This design was run with a modified .lib file in place of the original IHP SG13G2 PDK's. Gate delays, capacitances and power were changed (see the excerpt below), so these are not the results of the original IHP SG13G2. The PDK's .lef, .gds and wire RC files are unchanged.

File: src/rtl/bcd_pkg.sv
// rtl/bcd_pkg.sv - shared BCD digit type, seven-segment table and digit-select constants
package bcd_pkg;

   typedef logic [3:0] bcd_t;

   localparam bcd_t BCD_MAX = 4'd9;

   // Active-low one-hot digit selects: units, tens, hundreds
   localparam logic [2:0] AN_D0 = 3'b110;
   localparam logic [2:0] AN_D1 = 3'b101;
   localparam logic [2:0] AN_D2 = 3'b011;

   localparam logic [6:0] SEG_DASH = 7'b0111111;

   // Active-low segments {g,f,e,d,c,b,a}; anything outside 0..9 shows a dash
   function automatic logic [6:0] bcd_to_seg(input bcd_t d);
      logic [6:0] s;
      case (d)
         4'd0:    s = 7'b1000000;
         4'd1:    s = 7'b1111001;
         4'd2:    s = 7'b0100100;
         4'd3:    s = 7'b0110000;
         4'd4:    s = 7'b0011001;
         4'd5:    s = 7'b0010010;
         4'd6:    s = 7'b0000010;
         4'd7:    s = 7'b1111000;
         4'd8:    s = 7'b0000000;
         4'd9:    s = 7'b0010000;
         default: s = SEG_DASH;
      endcase
      return s;
   endfunction

endpackage

File: src/rtl/bcd_digit.sv
// rtl/bcd_digit.sv - one BCD decade: counts 0..9 on inc, carry is combinational lookahead
module bcd_digit
   import bcd_pkg::*;
(
   input  logic       clk,
   input  logic       ar,
   input  logic       inc,
   output logic [3:0] q,
   output logic       carry
);

   bcd_t r_q;

   assign carry = inc && (r_q == BCD_MAX);
   assign q     = r_q;

   always_ff @(posedge clk or negedge ar) begin
      if (!ar) begin
         r_q <= '0;
      end else if (inc) begin
         r_q <= (r_q == BCD_MAX) ? '0 : r_q + 4'd1;
      end
   end

endmodule

File: src/rtl/bcd_ctr3.sv
// rtl/bcd_ctr3.sv - prescaled 3-digit saturating BCD counter; BCD_CTR3_SEG_MUX_EN adds
// a multiplexed seven-segment driver (an/seg ports)
module bcd_ctr3
   import bcd_pkg::*;
#(
   parameter int unsigned DIV      = 10000,
   parameter int unsigned SCAN_DIV = 10000
)(
   input  logic       clk,
   input  logic       ar,
   input  logic       en,
   output logic [3:0] d0,
   output logic [3:0] d1,
   output logic [3:0] d2,
   output logic       ovf
`ifdef BCD_CTR3_SEG_MUX_EN
   ,
   output logic [2:0] an,
   output logic [6:0] seg
`endif
);

   if (DIV < 2 || DIV > 65535 || SCAN_DIV < 2 || SCAN_DIV > 65535) begin : g_bad_param
      $error("bcd_ctr3: DIV and SCAN_DIV must lie in 2..65535");
   end

   localparam logic [15:0] PRE_LAST = 16'(DIV - 1);

   logic [15:0] r_pre;
   logic        r_ovf;
   logic        w_tick;
   logic        w_full;
   logic        w_inc;
   logic        w_c0;
   logic        w_c1;
   logic        w_c2;
   logic [3:0]  w_d0;
   logic [3:0]  w_d1;
   logic [3:0]  w_d2;

   assign w_tick = en && (r_pre == PRE_LAST);
   assign w_full = (w_d0 == BCD_MAX) && (w_d1 == BCD_MAX) && (w_d2 == BCD_MAX);
   // Increments are suppressed at 999 so the digits saturate instead of rolling to 000
   assign w_inc  = w_tick && !w_full;

   bcd_digit u_d0 (.clk(clk), .ar(ar), .inc(w_inc), .q(w_d0), .carry(w_c0));
   bcd_digit u_d1 (.clk(clk), .ar(ar), .inc(w_c0),  .q(w_d1), .carry(w_c1));
   bcd_digit u_d2 (.clk(clk), .ar(ar), .inc(w_c1),  .q(w_d2), .carry(w_c2));

   always_ff @(posedge clk or negedge ar) begin
      if (!ar) begin
         r_pre <= '0;
         r_ovf <= 1'b0;
      end else if (en) begin
         r_pre <= (r_pre == PRE_LAST) ? '0 : r_pre + 16'd1;
         // A hundreds carry would mean a rollover slipped past the saturation gate
         r_ovf <= r_ovf || (w_tick && w_full) || w_c2;
      end
   end

   assign d0  = w_d0;
   assign d1  = w_d1;
   assign d2  = w_d2;
   assign ovf = r_ovf;

`ifdef BCD_CTR3_SEG_MUX_EN
   localparam logic [15:0] SCAN_LAST = 16'(SCAN_DIV - 1);

   logic [15:0] r_scan;
   logic [2:0]  r_an;
   logic [6:0]  r_seg;
   logic [2:0]  w_an_next;
   logic [3:0]  w_sel;

   always_comb begin
      w_an_next = r_an;
      if (r_scan == SCAN_LAST) begin
         w_an_next = {r_an[1:0], r_an[2]};
      end
      case (w_an_next)
         AN_D1:   w_sel = w_d1;
         AN_D2:   w_sel = w_d2;
         default: w_sel = w_d0;
      endcase
   end

   // Segments are decoded against the upcoming select so an and seg change together
   always_ff @(posedge clk or negedge ar) begin
      if (!ar) begin
         r_scan <= '0;
         r_an   <= AN_D0;
         r_seg  <= bcd_to_seg(4'd0);
      end else begin
         r_scan <= (r_scan == SCAN_LAST) ? '0 : r_scan + 16'd1;
         r_an   <= w_an_next;
         r_seg  <= r_ovf ? SEG_DASH : bcd_to_seg(w_sel);
      end
   end

   assign an  = r_an;
   assign seg = r_seg;
`endif

endmodule

File: config.mk
export PLATFORM = ihp-sg13g2
export DESIGN_NAME = bcd_ctr3
export DESIGN_NICKNAME = d
export VERILOG_FILES = /design/src/rtl/bcd_pkg.sv /design/src/rtl/bcd_digit.sv /design/src/rtl/bcd_ctr3.sv
export SDC_FILE = /design/constraint.sdc
export NUM_CORES = 1
export LEC_CHECK = 0
export BUFFER_PORTS_ARGS = -buffer_cell sg13g2_buf_2
export CORE_ASPECT_RATIO = 1.2
export CORE_MARGIN = 18
export CORE_UTILIZATION = 45
export DETAILED_ROUTE_END_ITERATION = 7
export LIB_FILES = /design/modified/sg13g2_stdcell_typ_1p20V_25C.lib
export PLACE_DENSITY = 0.77
export SLEW_MARGIN = 20
export SYNTH_ARGS = -nofsm -noshare
export SYNTH_HDL_FRONTEND = slang
export SYNTH_SLANG_ARGS = --single-unit
File: constraint.sdc
create_clock -name clk -period 3.61 [get_ports clk]
set_input_delay 0.361 -clock clk [delete_from_list [all_inputs] [get_ports clk]]
set_output_delay 0.361 -clock clk [all_outputs]
set_load 0.1 [all_outputs]
File: ihp-sg13g2_excerpts/config.mk
# Some lines of ihp-sg13g2/config.mk
# The design's config.mk overrides what is set with ?=.
export DONT_USE_CELLS += \
sg13g2_lgcp_1 \
sg13g2_sighold \
sg13g2_slgcp_1 \
sg13g2_dfrbp_2
export CORE_MARGIN ?= 17.5
export PLACE_DENSITY ?= 0.65
export MIN_ROUTING_LAYER    ?= Metal2
export MAX_ROUTING_LAYER    ?= Metal5
File: ihp-sg13g2_excerpts/tech.lef
# Some lines of ihp-sg13g2/lef/sg13g2_tech.lef
LAYER Metal2
  TYPE ROUTING ;
  DIRECTION VERTICAL ;
  PITCH 0.48 ;
  WIDTH 0.20 ;
END Metal2
LAYER Metal3
  TYPE ROUTING ;
  DIRECTION HORIZONTAL ;
  PITCH 0.42 ;
  WIDTH 0.20 ;
END Metal3
LAYER Metal4
  TYPE ROUTING ;
  DIRECTION VERTICAL ;
  PITCH 0.48 ;
  WIDTH 0.20 ;
END Metal4
LAYER Metal5
  TYPE ROUTING ;
  DIRECTION HORIZONTAL ;
  PITCH 0.42 ;
  WIDTH 0.20 ;
END Metal5
# Some lines of ihp-sg13g2/lef/sg13g2_stdcell.lef
SITE CoreSite
  CLASS CORE ;
  SIZE 0.48 BY 3.78 ;
END CoreSite
File: ihp-sg13g2_excerpts/setRC.tcl
# Some lines of ihp-sg13g2/setRC.tcl
# Resistance in kohm and capacitance in pF, per um of wire. Final timing uses extracted values instead.
set_layer_rc -layer Metal2 -resistance 2.53519E-03 -capacitance 1.69121E-04
set_layer_rc -layer Metal3 -resistance 1.54329E-03 -capacitance 1.82832E-04
set_layer_rc -layer Metal4 -resistance 6.31424E-04 -capacitance 1.66454E-04
set_layer_rc -layer Metal5 -resistance 6.84051E-04 -capacitance 8.57431E-05
set_wire_rc -signal -resistance 2.07259E-03 -capacitance 1.73072E-04
set_wire_rc -clock -resistance 2.48603E-03 -capacitance 1.44812E-04
File: ihp-sg13g2_excerpts/modified/cells.lib
/* modified .lib (not the original values) */
/* Excerpt of the modified library that the flow read. Cells: for some kinds of gate, the type with
   the most instances after synthesis (run 1). It also covers part of the worst setup path after
   layout (run 1). Delay tables are given for some arcs of that path, cut to the rows and columns
   near its slews and loads. Of an arc's conditions, only those that set its delay on the path are
   kept. Further tables are examples, with their first few index points only. Other cells,
   attributes and tables are omitted. */
/* /design/modified/sg13g2_stdcell_typ_1p20V_25C.lib (modified) */
library (sg13g2_stdcell_typ_1p20V_25C) {
  delay_model : table_lookup;
  capacitive_load_unit (1,pf);
  leakage_power_unit : "1pW";
  time_unit : "1ns";
  voltage_unit : "1V";
  input_threshold_pct_fall : 50;
  input_threshold_pct_rise : 50;
  nom_voltage : 1.2;
  output_threshold_pct_fall : 50;
  output_threshold_pct_rise : 50;
  slew_lower_threshold_pct_fall : 20;
  slew_lower_threshold_pct_rise : 20;
  slew_upper_threshold_pct_fall : 80;
  slew_upper_threshold_pct_rise : 80;
  power_lut_template (POWER_7x7ds1) {
    variable_1 : input_transition_time;
    variable_2 : total_output_net_capacitance;
  }
  lu_table_template (TIMING_DELAY_7x7ds1) {
    variable_1 : input_net_transition;
    variable_2 : total_output_net_capacitance;
  }
  power_lut_template (passive_POWER_7x1ds1) {
    variable_1 : input_transition_time;
  }
  cell (sg13g2_a21o_1) {
    area : 12.7008;
    cell_leakage_power : 223.197;
    pin (X) {
      direction : "output";
      function : "((A1*A2)+B1)";
      timing () {
        related_pin : "A1";
        timing_sense : positive_unate;
        timing_type : combinational;
        cell_rise (TIMING_DELAY_7x7ds1) {
          index_1 ("0.0186, 0.0966");
          index_2 ("0.001, 0.0234");
          values ( \
            "0.132461, 0.248394", \
            "0.191295, 0.307433" \
          );
        }
      }
    }
    pin (A1) {
      direction : "input";
      capacitance : 0.00228277;
      rise_capacitance : 0.00227638;
      fall_capacitance : 0.00228916;
    }
    pin (A2) {
      direction : "input";
      capacitance : 0.00235817;
      rise_capacitance : 0.00239517;
      fall_capacitance : 0.00232116;
    }
    pin (B1) {
      direction : "input";
      capacitance : 0.00221057;
      rise_capacitance : 0.00226461;
      fall_capacitance : 0.00215654;
    }
  }
  cell (sg13g2_and4_1) {
    area : 14.5152;
    cell_leakage_power : 180.772;
    pin (X) {
      direction : "output";
      function : "(A*B*C*D)";
      timing () {
        related_pin : "A";
        timing_sense : positive_unate;
        timing_type : combinational;
        cell_rise (TIMING_DELAY_7x7ds1) {
          index_1 ("0.0186, 0.0966, 0.174");
          index_2 ("0.001, 0.0234, 0.039");
          values ( \
            "0.113783, 0.19665, 0.242218", \
            "0.14386, 0.227413, 0.2729", \
            "0.168425, 0.252895, 0.298685" \
          );
        }
      }
    }
    pin (A) {
      direction : "input";
      capacitance : 0.00220389;
      rise_capacitance : 0.00219145;
      fall_capacitance : 0.00221632;
    }
    pin (B) {
      direction : "input";
      capacitance : 0.00232108;
      rise_capacitance : 0.00235314;
      fall_capacitance : 0.00228902;
    }
    pin (C) {
      direction : "input";
      capacitance : 0.00231681;
      rise_capacitance : 0.00235752;
      fall_capacitance : 0.00227609;
    }
    pin (D) {
      direction : "input";
      capacitance : 0.00232421;
      rise_capacitance : 0.0023737;
      fall_capacitance : 0.00227471;
    }
  }
  cell (sg13g2_buf_1) {
    area : 7.2576;
    pin (X) {
      direction : "output";
      function : "A";
      timing () {
        related_pin : "A";
        timing_sense : positive_unate;
        timing_type : combinational;
        cell_rise (TIMING_DELAY_7x7ds1) {
          index_1 ("0.0966, 0.174, 0.3294, 0.6408");
          index_2 ("0.001, 0.0234");
          values ( \
            "0.141886, 0.25518", \
            "0.177477, 0.292032", \
            "0.227273, 0.346624", \
            "0.294216, 0.425804" \
          );
        }
      }
    }
    pin (A) {
      direction : "input";
      capacitance : 0.00226339;
      rise_capacitance : 0.00229273;
      fall_capacitance : 0.00223405;
    }
  }
  cell (sg13g2_buf_8) {
    area : 23.5872;
    cell_leakage_power : 1025.18;
    pin (X) {
      direction : "output";
      function : "A";
    }
    pin (A) {
      direction : "input";
      capacitance : 0.00856578;
      rise_capacitance : 0.00870885;
      fall_capacitance : 0.00842272;
    }
  }
  cell (sg13g2_dfrbpq_1) {
    area : 48.9888;
    cell_leakage_power : 842.351;
    pin (Q) {
      direction : "output";
      function : "IQ";
      timing () {
        related_pin : "CLK";
        timing_sense : non_unate;
        timing_type : rising_edge;
        cell_rise (TIMING_DELAY_7x7ds1) {
          index_1 ("0.0186, 0.0966, 0.174");
          index_2 ("0.001, 0.0234, 0.039");
          values ( \
            "0.186011, 0.263652, 0.315198", \
            "0.230721, 0.309045, 0.360729", \
            "0.261267, 0.339448, 0.391118" \
          );
        }
      }
    }
    pin (CLK) {
      direction : "input";
      capacitance : 0.00235423;
      rise_capacitance : 0.00252395;
      fall_capacitance : 0.00215622;
      internal_power () {
        rise_power (passive_POWER_7x1ds1) {
          index_1 ("0.0186, 0.0966, 0.174");
          values ( \
            "0.00938978, 0.00906142, 0.00908386" \
          );
        }
      }
    }
    pin (D) {
      direction : "input";
      capacitance : 0.00120668;
      rise_capacitance : 0.0011981;
      fall_capacitance : 0.00121526;
    }
    pin (RESET_B) {
      direction : "input";
      capacitance : 0.00432366;
      rise_capacitance : 0.0043321;
      fall_capacitance : 0.00431662;
    }
    ff (IQ,IQN) {
      clear : "RESET_B'";
      clocked_on : "CLK";
      next_state : "D";
    }
  }
  cell (sg13g2_inv_1) {
    area : 5.4432;
    cell_leakage_power : 93.8748;
    pin (Y) {
      direction : "output";
      function : "!(A)";
      timing () {
        related_pin : "A";
        timing_sense : negative_unate;
        timing_type : combinational;
        cell_rise (TIMING_DELAY_7x7ds1) {
          index_1 ("0.0186, 0.0966");
          index_2 ("0.001, 0.0234");
          values ( \
            "0.0361939, 0.149419", \
            "0.0701068, 0.224187" \
          );
        }
      }
    }
    pin (A) {
      direction : "input";
      capacitance : 0.00235131;
      rise_capacitance : 0.00239374;
      fall_capacitance : 0.00230888;
    }
  }
  cell (sg13g2_mux2_1) {
    area : 18.144;
    cell_leakage_power : 448.337;
    pin (X) {
      direction : "output";
      function : "(!S*A0)+(S*A1)";
      timing () {
        related_pin : "A0";
        timing_sense : positive_unate;
        timing_type : combinational;
        cell_rise (TIMING_DELAY_7x7ds1) {
          index_1 ("0.0186, 0.0966");
          index_2 ("0.001, 0.0234");
          values ( \
            "0.0824283, 0.156109", \
            "0.119481, 0.193509" \
          );
        }
      }
    }
    pin (A0) {
      direction : "input";
      capacitance : 0.00205761;
      rise_capacitance : 0.00208903;
      fall_capacitance : 0.00202618;
    }
    pin (A1) {
      direction : "input";
      capacitance : 0.00213461;
      rise_capacitance : 0.00216591;
      fall_capacitance : 0.00210332;
    }
    pin (S) {
      direction : "input";
      capacitance : 0.00373723;
      rise_capacitance : 0.00377148;
      fall_capacitance : 0.00370298;
    }
  }
  cell (sg13g2_nand2_1) {
    area : 7.2576;
    cell_leakage_power : 121.868;
    pin (Y) {
      direction : "output";
      function : "!(A*B)";
      internal_power () {
        related_pin : "B";
        rise_power (POWER_7x7ds1) {
          index_1 ("0.0186, 0.0966, 0.174");
          index_2 ("0.001, 0.0234");
          values ( \
            "0.00132352, 0.00142363", \
            "0.00122002, 0.00133127", \
            "0.00129895, 0.00128942" \
          );
        }
      }
    }
    pin (A) {
      direction : "input";
      capacitance : 0.00202015;
      rise_capacitance : 0.00204935;
      fall_capacitance : 0.00199095;
    }
    pin (B) {
      direction : "input";
      capacitance : 0.00208468;
      rise_capacitance : 0.00216722;
      fall_capacitance : 0.00200214;
    }
  }
  cell (sg13g2_nand4_1) {
    area : 10.8864;
    pin (Y) {
      direction : "output";
      function : "!(A*B*C*D)";
      timing () {
        related_pin : "B";
        timing_sense : negative_unate;
        timing_type : combinational;
        cell_fall (TIMING_DELAY_7x7ds1) {
          index_1 ("0.0186, 0.0966, 0.174");
          index_2 ("0.001, 0.0234");
          values ( \
            "0.0847556, 0.296546", \
            "0.115554, 0.334658", \
            "0.137488, 0.370798" \
          );
        }
      }
    }
    pin (A) {
      direction : "input";
      capacitance : 0.00200972;
      rise_capacitance : 0.00203173;
      fall_capacitance : 0.00198771;
    }
    pin (B) {
      direction : "input";
      capacitance : 0.00210724;
      rise_capacitance : 0.00217489;
      fall_capacitance : 0.00203958;
    }
    pin (C) {
      direction : "input";
      capacitance : 0.00212035;
      rise_capacitance : 0.00219689;
      fall_capacitance : 0.0020438;
    }
    pin (D) {
      direction : "input";
      capacitance : 0.00209954;
      rise_capacitance : 0.00218489;
      fall_capacitance : 0.00201419;
    }
  }
  cell (sg13g2_nor2_1) {
    area : 7.2576;
    cell_leakage_power : 99.5082;
    pin (Y) {
      direction : "output";
      function : "!(A+B)";
    }
    pin (A) {
      direction : "input";
      capacitance : 0.00273661;
      rise_capacitance : 0.00271096;
      fall_capacitance : 0.00276226;
    }
    pin (B) {
      direction : "input";
      capacitance : 0.00262715;
      rise_capacitance : 0.00269349;
      fall_capacitance : 0.00256081;
    }
  }
  cell (sg13g2_nor3_2) {
    area : 16.3296;
    pin (Y) {
      direction : "output";
      function : "!(A+B+C)";
      timing () {
        related_pin : "A";
        timing_sense : negative_unate;
        timing_type : combinational;
        cell_rise (TIMING_DELAY_7x7ds1) {
          index_1 ("0.0186, 0.0966");
          index_2 ("0.001, 0.0468");
          values ( \
            "0.0907665, 0.356867", \
            "0.123358, 0.392432" \
          );
        }
      }
    }
    pin (A) {
      direction : "input";
      capacitance : 0.00518372;
      rise_capacitance : 0.00512452;
      fall_capacitance : 0.00524292;
    }
    pin (B) {
      direction : "input";
      capacitance : 0.00517662;
      rise_capacitance : 0.00517513;
      fall_capacitance : 0.0051781;
    }
    pin (C) {
      direction : "input";
      capacitance : 0.00501466;
      rise_capacitance : 0.00516884;
      fall_capacitance : 0.00486049;
    }
  }
  cell (sg13g2_o21ai_1) {
    area : 9.072;
    cell_leakage_power : 132.972;
    pin (Y) {
      direction : "output";
      function : "!((A1+A2)*B1)";
      timing () {
        related_pin : "A1";
        timing_sense : negative_unate;
        timing_type : combinational;
        cell_rise (TIMING_DELAY_7x7ds1) {
          index_1 ("0.0186, 0.0966");
          index_2 ("0.001, 0.0234");
          values ( \
            "0.10561, 0.353331", \
            "0.15065, 0.404531" \
          );
        }
      }
    }
    pin (A1) {
      direction : "input";
      capacitance : 0.00276467;
      rise_capacitance : 0.00284063;
      fall_capacitance : 0.00268871;
    }
    pin (A2) {
      direction : "input";
      capacitance : 0.00273929;
      rise_capacitance : 0.00289258;
      fall_capacitance : 0.002586;
    }
    pin (B1) {
      direction : "input";
      capacitance : 0.0026319;
      rise_capacitance : 0.00270569;
      fall_capacitance : 0.0025581;
    }
  }
  cell (sg13g2_or2_1) {
    area : 9.072;
    cell_leakage_power : 122.938;
    pin (X) {
      direction : "output";
      function : "(A+B)";
      timing () {
        related_pin : "B";
        timing_sense : positive_unate;
        timing_type : combinational;
        cell_fall (TIMING_DELAY_7x7ds1) {
          index_1 ("0.0966, 0.174, 0.3294");
          index_2 ("0.001, 0.0234");
          values ( \
            "0.178145, 0.277268", \
            "0.212374, 0.313784", \
            "0.262305, 0.368274" \
          );
        }
      }
    }
    pin (A) {
      direction : "input";
      capacitance : 0.00172812;
      rise_capacitance : 0.00172151;
      fall_capacitance : 0.00173473;
    }
    pin (B) {
      direction : "input";
      capacitance : 0.00160798;
      rise_capacitance : 0.00164427;
      fall_capacitance : 0.00157169;
    }
  }
  cell (sg13g2_xnor2_1) {
    area : 14.5152;
    cell_leakage_power : 198.662;
    pin (Y) {
      direction : "output";
      function : "!(A^B)";
      internal_power () {
        related_pin : "B";
        rise_power (POWER_7x7ds1) {
          index_1 ("0.0186, 0.0966, 0.174");
          index_2 ("0.001, 0.0234");
          values ( \
            "0.00588645, 0.00586198", \
            "0.00563693, 0.00575359", \
            "0.00564106, 0.0057639" \
          );
        }
      }
    }
    pin (A) {
      direction : "input";
      capacitance : 0.00511583;
      rise_capacitance : 0.00514603;
      fall_capacitance : 0.00508563;
    }
    pin (B) {
      direction : "input";
      capacitance : 0.00463036;
      rise_capacitance : 0.00464975;
      fall_capacitance : 0.00461098;
    }
  }
  cell (sg13g2_xor2_1) {
    area : 14.5152;
    pin (X) {
      direction : "output";
      function : "(A^B)";
      timing () {
        related_pin : "B";
        timing_sense : positive_unate;
        timing_type : combinational;
        when : "!A";
        cell_rise (TIMING_DELAY_7x7ds1) {
          index_1 ("0.0966, 0.174, 0.3294, 0.6408");
          index_2 ("0.001, 0.0234");
          values ( \
            "0.17519, 0.390779", \
            "0.210322, 0.426037", \
            "0.262192, 0.478436", \
            "0.335168, 0.555687" \
          );
        }
      }
    }
    pin (A) {
      direction : "input";
      capacitance : 0.0052282;
      rise_capacitance : 0.00529042;
      fall_capacitance : 0.00516596;
    }
    pin (B) {
      direction : "input";
      capacitance : 0.00467341;
      rise_capacitance : 0.00474726;
      fall_capacitance : 0.00459955;
    }
  }
}
(results with the modified .lib)
# After elaboration in Yosys (flattened, before gate mapping)
# Cells that the tools add are included.
# totals
register_bits,29
out_inout_bits,13
# op_classes
add_sub_neg,4
eq_ne,4
muxes,4
n_reduce_logical,11
# op_table
cell,count
$add 16x1->16 const B,1
$eq 16x14->1 const B,1
$mux 16,1
$add 4x1->4 const B,3
$eq 4x4->1 const B,3
$mux 4,3
$logic_and 1x1->1,8
$logic_or 1x1->1,2
$logic_not 1->1,1

# Logic depth before layout (Yosys ltp)
# Gate-level depths: netlist (run 1).
# logic_depth
ltp_word,9
ltp_mapped,7
depth_no_buf,6

# Modules after synthesis
# Synthesis (run 1) repeated with hierarchy kept, for this count alone.
# unflattened
cells_unflattened,133
area_unflattened_um2,2523.8
# by_module_without_submodules
module,n_inst,cells_each,area_per_inst_um2,seq_area_each_um2
bcd_ctr3,1,82,1511.4,832.8
bcd_digit,3,17,337.5,196.0

# Least setup slack after synthesis (run 1)
# No wires, ideal clock.
# synth_timing
path_kind,register to register
start,reg u_d1.r_q[3] (netlist: u_d1.q[3])
end,reg u_d1.r_q[0] (netlist: u_d1.q[0])
setup_ns,0.194
arrival_time_ns,1.706
path_slack_ns,1.710
path_stages_with_launch,7
path_buffers,0
synth_period_minus_slack_ns,1.900
path_cell_list,dfrbpq_1 > nor2b_1 > nor2b_1 > nand4_1 > nand3_1 > nor3_1 > xor2_1
# synth_between
elab_chain_len,6
word_cells_on_any_way,7
# synth_rtl
item,line_no,text
"start, declared",bcd_digit.sv:12,bcd_t r_q;
"start signal, assigned",bcd_digit.sv:21,r_q <= (r_q == BCD_MAX) ? '0 : r_q + 4'd1;
$eq 4x4->1 (*),"bcd_digit.sv:21, bcd_ctr3.sv:42",
$logic_and 1x1->1 (2 in series),bcd_ctr3.sv:42,assign w_full = (w_d0 == BCD_MAX) && (w_d1 == BCD_MAX) && (w_d2 == BCD_MAX);
$logic_not 1->1,bcd_ctr3.sv:44,assign w_inc = w_tick && !w_full;
$logic_and 1x1->1,bcd_ctr3.sv:44,
$logic_and 1x1->1,bcd_digit.sv:14,assign carry = inc && (r_q == BCD_MAX);
# Mark *: on every way between the ends. The rest lies on a longest branch, timed or not.
# A chain may end at the register's enable or synchronous reset.

# Worst setup path after layout (run 1)
# layout_timing
start,reg r_pre[1]
end,reg u_d1.r_q[0] (netlist: u_d1.q[0])
# layout_between
elab_chain_len,4
# layout_rtl
item,line_no,text
"start, declared",bcd_ctr3.sv:29,logic [15:0] r_pre;
"start signal, assigned",bcd_ctr3.sv:55,r_pre <= (r_pre == PRE_LAST) ? '0 : r_pre + 16'd1;
$eq 16x14->1,bcd_ctr3.sv:41,assign w_tick = en && (r_pre == PRE_LAST);
$logic_and 1x1->1,bcd_ctr3.sv:41,
$logic_and 1x1->1,bcd_ctr3.sv:44,
$logic_and 1x1->1,bcd_digit.sv:14,
# Every way passes these cells.

# The excerpt's cells in the synthesized netlist (run 1)
# synth_cells_by_type
lib_cell,count,total_area_um2
dfrbpq_1,29,1420.7
xnor2_1,15,217.7
nand2_1,15,108.9
nor2_1,11,79.8
xor2_1,6,87.1
inv_1,6,32.7
o21ai_1,4,36.3
and4_1,3,43.5
nand4_1,3,32.7
mux2_1,2,36.3
a21o_1,2,25.4
buf_8,1,23.6
nor3_2,1,16.3
or2_1,1,9.1
other types (9),27,268.5
all cells,126,2438.5

# Worst setup path after layout (run 1), arc by arc
# Extracted parasitics: loads include the wires, and delays are computed at the effective capacitance, not at the whole load.
# layout_launch
path_kind,register to register
launch_clock_arrival_ns,0.3840
# layout_path_arcs
lib_cell,arc,edge_in_out,wire_delay_in_ns,input_transition_ns,fanout,load_pF,arc_delay_ns,out_arrival_ns
dfrbpq_1,CLK to Q,rise to rise,0.0000,0.0584,3,0.0122,0.2476,0.6316
nand4_1,B to Y,rise to fall,0.0001,0.0694,4,0.0155,0.2448,0.8765
or2_1,B to X,fall to fall,0.0001,0.2387,3,0.0118,0.2829,1.1594
nor3_2,A to Y,fall to rise,0.0001,0.0866,5,0.0180,0.2185,1.3781
buf_1,A to X,rise to rise,0.0002,0.2044,7,0.0234,0.3025,1.6808
nand3_1,B to Y,rise to fall,0.0002,0.1753,4,0.0130,0.2159,1.8970
nor3_1,C to Y,fall to rise,0.0001,0.1681,1,0.0061,0.1877,2.0848
xor2_1,B to X,rise to rise,0.0000,0.1754,1,0.0015,0.2152,2.3000
# layout_capture
arrival_time_ns,2.3000
required_time_ns,3.8427
path_slack_ns,1.5427

(results with the modified .lib)
==> results of run 1 <==
metal layers:
metal   part of all wire [%]  vias up  global-route usage [%]
Metal4                  0.94        2                       0
Metal5                  0.70        -                       0
Metal1                     -      503                       -
Metal3                    39       13                   5.962
Metal2                    60      407                   11.89
flip-flops by register name, indices dropped and copies added, names as in the netlist:
name and cells:
ovf 1, u_d0.q 4, u_d1.q 4, u_d2.q 4, r_pre 16
synth_stat cells, drive strengths merged, types with 2 or more instances:
master | count | area share [%]
a21o | 2 | 1.0
and2 | 2 | 0.74
and3 | 3 | 1.6
and4 | 3 | 1.8
dfrbpq | 29 | 58
inv | 6 | 1.3
mux2 | 3 | 2.3
nand2 | 15 | 4.5
nand2b | 3 | 1.1
nand3 | 7 | 2.6
nand4 | 3 | 1.3
nor2 | 11 | 3.3
nor2b | 4 | 1.5
nor3 | 6 | 2.5
o21ai | 4 | 1.5
xnor2 | 15 | 8.9
xor2 | 6 | 3.6
kinds of logic after synthesis:
group | share of synthesized area, %
muxes | 2.307
and+or+nand+nor | 21.28
xor gates and xnor gates | 12.50
DFF | 58.26
buffers and inverters | 2.307
AOI/OAI and AO/OA | 3.347
final cells by class:
type | instances | area, um^2
fill | 293 | 2562
sequential | 29 | 1421
multi-input combinational | 90 | 961.6
timing repair buffer | 20 | 172.4
clock buffer | 9 | 130.6
inverter | 6 | 32.66
clock inverter | 3 | 16.33
power by group:
| group | total, uW | switching, uW | internal [uW] |
|---|---|---|---|
| clock | 121 | 67.3 | 53.6 |
| sequential | 423 | 17.5 | 405 |
| combinational | 31.2 | 16.8 | 14.3 |
| total | 575 | 102 | 473 |
critical path, delay by kind of cell, from the launching register on:
| kind | cells | cell delay (ns) |
|---|---|---|
| and+or+nand+nor | 5 | 1.15 |
| DFF | 1 | 0.25 |
| buffers and inverters | 1 | 0.30 |
| xor gates and xnor gates | 1 | 0.22 |
stage by stage:
stage	instance area (um^2)	utilization [%]	total power [uW]	setup WS [ns]
2_1_floorplan	2439	-	445.3	1.710
3_3_place_gp	2587	48.85	456.1	1.369
4_1_cts	2734	51.63	579.1	1.568
3_5_place_dp	2587	48.85	460.8	1.322
6_report	2734	51.63	575.0	1.543
5_1_grt	2734	51.63	598.4	1.279
how the worst max path moves through the flow:
stage	startpoint	end	slack [ns]	depth (start not counted)
after floorplan	u_d1.q[3]$_DFFE_PN0P_	u_d1.q[0]$_DFFE_PN0P_	1.71	6
after global placement	en	u_d1.q[0]$_DFFE_PN0P_	1.37	8
after detailed placement	en	u_d1.q[0]$_DFFE_PN0P_	1.32	8
after CTS	r_pre[1]$_DFFE_PN0P_	u_d1.q[0]$_DFFE_PN0P_	1.57	7
after global routing	r_pre[1]$_DFFE_PN0P_	u_d1.q[0]$_DFFE_PN0P_	1.28	7
final	r_pre[1]$_DFFE_PN0P_	u_d1.q[0]$_DFFE_PN0P_	1.54	7
==> flow_metrics.env, run 1 <==
export IMPL_classification_of_the_worst_setup_path="reg -> reg"
export IMPL_slew_viol_final=0
export IMPL_outcome="finished clean"
export IMPL_standard_cell_row_count=21
export IMPL_pwr_cell_area_mw_per_mm2=210.3
export IMPL_num_tap_cells=0
export IMPL_clk_path_buf_depth=2
export IMPL_fin_worst_skew_ns=0.008551
export IMPL_routed_wire_length_per_instance_um=21.71
export IMPL_start_kind="flip-flop"
export IMPL_final_layout_size_suffix_gt1_share_pct=16.56
export IMPL_synth_area_per_cell_um2=19.35
export IMPL_final_common_cell="sg13g2_dfrbpq_1"
export IMPL_tightestPinTransition_ns=0.3684
export IMPL_hp_class="in -> reg"
export IMPL_areaGrowthSynthToFinish_pct=12.13
export IMPL_dr_total_vias=925
export IMPL_setup_violations=0
export IMPL_fin_cells=157
export IMPL_worst_hold_path_num_cells=2
export IMPL_maxClockFrequency_mhz=483.7
export IMPL_synthesis_nets=129
export IMPL_slowest_stage="sg13g2_buf_1"
export IMPL_start_util_pct=46.04
export IMPL_grt_pass1_vias=928
export IMPL_maxCapViolCount=0
export IMPL_tritoncts_num_buffers=9
export IMPL_tritoncts="built"
export IMPL_globalplace_congestion=0.4859
export IMPL_buffer_ports_inserted=15
export IMPL_coreArea_mm2=0.005296
export IMPL_hold_path_end="r_pre[0]$_DFFE_PN0P_"
export IMPL_syn_area_mm2=0.002439
export IMPL_die_area_mm2=0.01204
export IMPL_drv_fanout=0
export IMPL_setup_repair_after_global_routing_missed_its_margin="no"
export IMPL_synth_top_flop_cell="sg13g2_dfrbpq_1"
export IMPL_ff2ff_setup_slack_ns=1.54
export IMPL_final_antenna_net_count=0
export IMPL_worstSetupEndpointType="flip-flop"
export IMPL_holdBufCountCts=0
export IMPL_antenna_diode_count=0
export IMPL_cp_max_fo=7
export IMPL_hp_start="en"
export IMPL_metal4_routed_wirelength_um=32
export IMPL_post_dp_hpwl_mm=2.644
export IMPL_wirelength_metal2_mm=2.034
export IMPL_clkSinkCount=29
export IMPL_fin_crit_sh_pct=57.27
export IMPL_timing_reg2reg_worst_path_depth=7
export IMPL_yosysUniqueCellTypes=23
export IMPL_globalRouteOverflowTotal=0
export IMPL_layout_nets=159
export IMPL_cp_data_required_time_ns=3.84
export IMPL_quantity_of_gates_resized_following_cts=0
export IMPL_final_period_minus_worst_setup_slack_ns=2.067
export IMPL_wl_mm=3.409
export IMPL_power_static_leakage_uw=0.2050
export IMPL_synth_sequential_area_ratio_pct=58.26
export IMPL_routed_wl_metal3_mm=1.317
export IMPL_worst_hold_slack_ns=0.2373
export IMPL_gr_usage_all_layers_pct=4.264
export IMPL_setup_total_negative_slack_ns=0
export IMPL_worst_setup_hold_path_clk_slew_ns=0.06
export IMPL_grt_pass1_wl_mm=5.587
export IMPL_finalHoldViolCount=0
export IMPL_first_pass_iters=4
export IMPL_arrival_ns=2.30
export IMPL_die_w_um=103.2
export IMPL_vias_per_cell=5.892
export IMPL_pin_count=16
export IMPL_slew_headroom_pct=85.31
export IMPL_synth_cells=126
export IMPL_grt_start_max_net_pins=9
export IMPL_first_iter_violations=40
export IMPL_antenna_found_initial=0
export IMPL_insertion_delay_ns=0.39
export IMPL_final_cell_mix="sg13g2_dfrbpq_1 (29), sg13g2_nand2_1 (15), sg13g2_xnor2_1 (15), sg13g2_buf_2 (15), sg13g2_nor2_1 (11)"
export IMPL_ys_seq_elements=29
export IMPL_drc=0
export IMPL_regToRegEndpoint="u_d1.q[0]$_DFFE_PN0P_"
export IMPL_critical_path_max_stage_delay_ns=0.30
export IMPL_path_cells="nand4_1, or2_1, nor3_2, buf_1, nand3_1, nor3_1, xor2_1"
export IMPL_h_tree_lvls=3
export IMPL_die_height_um=116.6
export IMPL_clock_tree_root_cell="sg13g2_buf_4"
export IMPL_r2r_start="r_pre[1]$_DFFE_PN0P_"
export IMPL_yosys_warnings=1
export IMPL_ir_worst_vdd_v=0.001261
export IMPL_cts_repair_timing_setup_buffer_count=0
export IMPL_placed_cells=145
No activity file was read; power rests on OpenSTA's default activity.
==> run 2, diff against run 1 <==
PLACE_DENSITY = 0.79   (was 0.77)
clock period = 1.8 ns   (was 3.61 ns; I/O delays follow)
(results with the modified .lib)
==> run 2 against run 1 <==
Effect of this change:
- sequential cell count did not move
- die area did not move
- count of clock-buffer cells in the layout rose by 6
- first-iteration DRC count rose by 7.5%
- maximum frequency rose by 24%
- largest cell class unchanged
==> flow_metrics.env, run 2 (synthesis gave the netlist of run 1 again) <==
export IMPL_tritoncts_num_buffers=9
export IMPL_sequential_cell_area_mm2=0.001426
export IMPL_post_dp_hpwl_mm=2.571
export IMPL_slew_viol_final=0
export IMPL_layout_nets=164
export IMPL_wl_mm=3.473
export IMPL_cp_max_fo=6
export IMPL_worst_hold_slack_ns=0.03768
export IMPL_setup_repair_after_global_routing_missed_its_margin="yes"
export IMPL_antenna_diode_count=0
export IMPL_grt_start_max_net_pins=9
export IMPL_layout_setup_ws_ns=0.1307
export IMPL_start_util_pct=46.04
export IMPL_maxCapViolCount=0
export IMPL_start_kind="flip-flop"
export IMPL_dr_total_vias=933
export IMPL_h_tree_lvls=3
export IMPL_fin_crit_sh_pct=92.74
export IMPL_dpl_worst_slack_ns=0.01803
export IMPL_antenna_found_initial=0
export IMPL_tritoncts="built"
export IMPL_pin_count=16
export IMPL_die_area_mm2=0.01204
export IMPL_pwr_cell_area_mw_per_mm2=422.5
export IMPL_ff2ff_setup_slack_ns=0.13
export IMPL_classification_of_the_worst_setup_path="reg -> reg"
export IMPL_num_tap_cells=0
export IMPL_globalRouteOverflowTotal=0
export IMPL_power_static_leakage_uw=0.1994
export IMPL_finish_utilization_pct=53.27
export IMPL_drv_fanout=0
export IMPL_slew_headroom_pct=85.24
export IMPL_standard_cell_row_count=21
export IMPL_first_iter_violations=43
export IMPL_die_w_um=103.2
export IMPL_worstSetupEndpointType="flip-flop"
export IMPL_finalHoldViolCount=0
export IMPL_clock_tree_root_cell="sg13g2_buf_4"
export IMPL_top_register="r_pre"
export IMPL_cp_data_required_time_ns=2.06
export IMPL_insertion_delay_ns=0.41
export IMPL_final_antenna_net_count=0
export IMPL_clk_path_buf_depth=2
export IMPL_final_common_cell="sg13g2_dfrbpq_1"
export IMPL_multi_input_comb_area_um2=968.9
export IMPL_tightestPinTransition_ns=0.3702
export IMPL_areaGrowthSynthToFinish_pct=15.70
export IMPL_final_period_minus_worst_setup_slack_ns=1.669
export IMPL_globalplace_congestion=0.4660
export IMPL_maxClockFrequency_mhz=599.1
export IMPL_fin_worst_skew_ns=0.01485
export IMPL_setup_violations=0
export IMPL_final_cell_mix="sg13g2_dfrbpq_1 (26), sg13g2_buf_2 (18), sg13g2_nand2_1 (15), sg13g2_xnor2_1 (15), sg13g2_buf_1 (13)"
export IMPL_routed_wire_length_per_instance_um=20.92
export IMPL_clkSinkCount=29
export IMPL_gr_usage_all_layers_pct=4.541
export IMPL_largest_register_ffs=16
export IMPL_outcome="finished clean"
export IMPL_grt_pass1_wl_mm=5.803
export IMPL_hp_class="in -> reg"
export IMPL_drc=0
export IMPL_worst_setup_hold_path_clk_slew_ns=0.07
export IMPL_vias_per_cell=5.620
export IMPL_first_pass_iters=4
export IMPL_coreArea_mm2=0.005296
export IMPL_arrival_ns=1.93
export IMPL_die_height_um=116.6
export IMPL_ir_worst_vdd_v=0.004405
export IMPL_fillerInstances=294
export IMPL_buffer_ports_inserted=15
export IMPL_final_layout_size_suffix_gt1_share_pct=19.88
export IMPL_grt_pass1_vias=1005
==> run 2: cell count changes in the layout (fill, tap and decap cells not counted), sizes merged <==
cell  before  now
buf       29   40
inv        9    7
==> run 2: metal layers <==
metal,global-route usage [%],wire length [um]
Metal5,0,0
Metal4,0,36
Metal3,6.890,1379
Metal2,11.93,2057
==> run 2: worst paths after layout <==
check	from	end	cells past startpoint
max in group asynchronous	ar	r_pre[3]$_DFFE_PN0P_	2
worst max-delay path	r_pre[1]$_DFFE_PN0P_	r_pre[15]$_DFFE_PN0P_	7
min in group asynchronous	ar	u_d1.q[1]$_DFFE_PN0P_	1
worst min-delay path	en	r_pre[0]$_DFFE_PN0P_	2
worst max register to register	r_pre[1]$_DFFE_PN0P_	r_pre[15]$_DFFE_PN0P_	7
worst min register to register	r_pre[15]$_DFFE_PN0P_	r_pre[15]$_DFFE_PN0P_	1
==> run 2: power breakdown <==
group | switching, uW | internal (uW)
Combinational | 34.3 | 29.9
Clock | 148 | 131
Sequential | 35.5 | 814
Total | 217 | 975
==> run 2: final cells by class <==
cell class | count | area share [%]
clock buffer | 15 | 6.302
clock inverter | 1 | 0.1929
inverter | 6 | 1.158
multi-input combinational | 90 | 34.34
sequential | 29 | 50.55
timing repair buffer | 25 | 7.460
==> run 2: repair_timing <==
action / 4_1_cts / 5_1_grt
gates resized for setup: 0 / 3
hold buffers: 0 / 0
endpoints found under the setup margin: 0 / 8
setup buffers: 0 / 2
endpoints found under the hold margin: 0 / 0
==> run 2: stage by stage <==
step                power (uW)  cells  cell area, um^2  TNS [ns]
global route              1249    166             2821  -0.05871
CTS                       1197    164             2796         0
global placement         915.8    148             2613         0
finish                    1192    166             2821         0
detailed placement       922.1    148             2613         0
floorplan                893.2    126             2442         0
==> run 2: critical path: stages, from the launching register on <==
cell,delay [ns]
sg13g2_dfrbpq_1,0.25
sg13g2_nand4_1,0.17
sg13g2_buf_1,0.23
sg13g2_nor3_2,0.18
sg13g2_and2_1,0.19
sg13g2_and4_1,0.21
sg13g2_nand3_1,0.12
sg13g2_xnor2_1,0.17
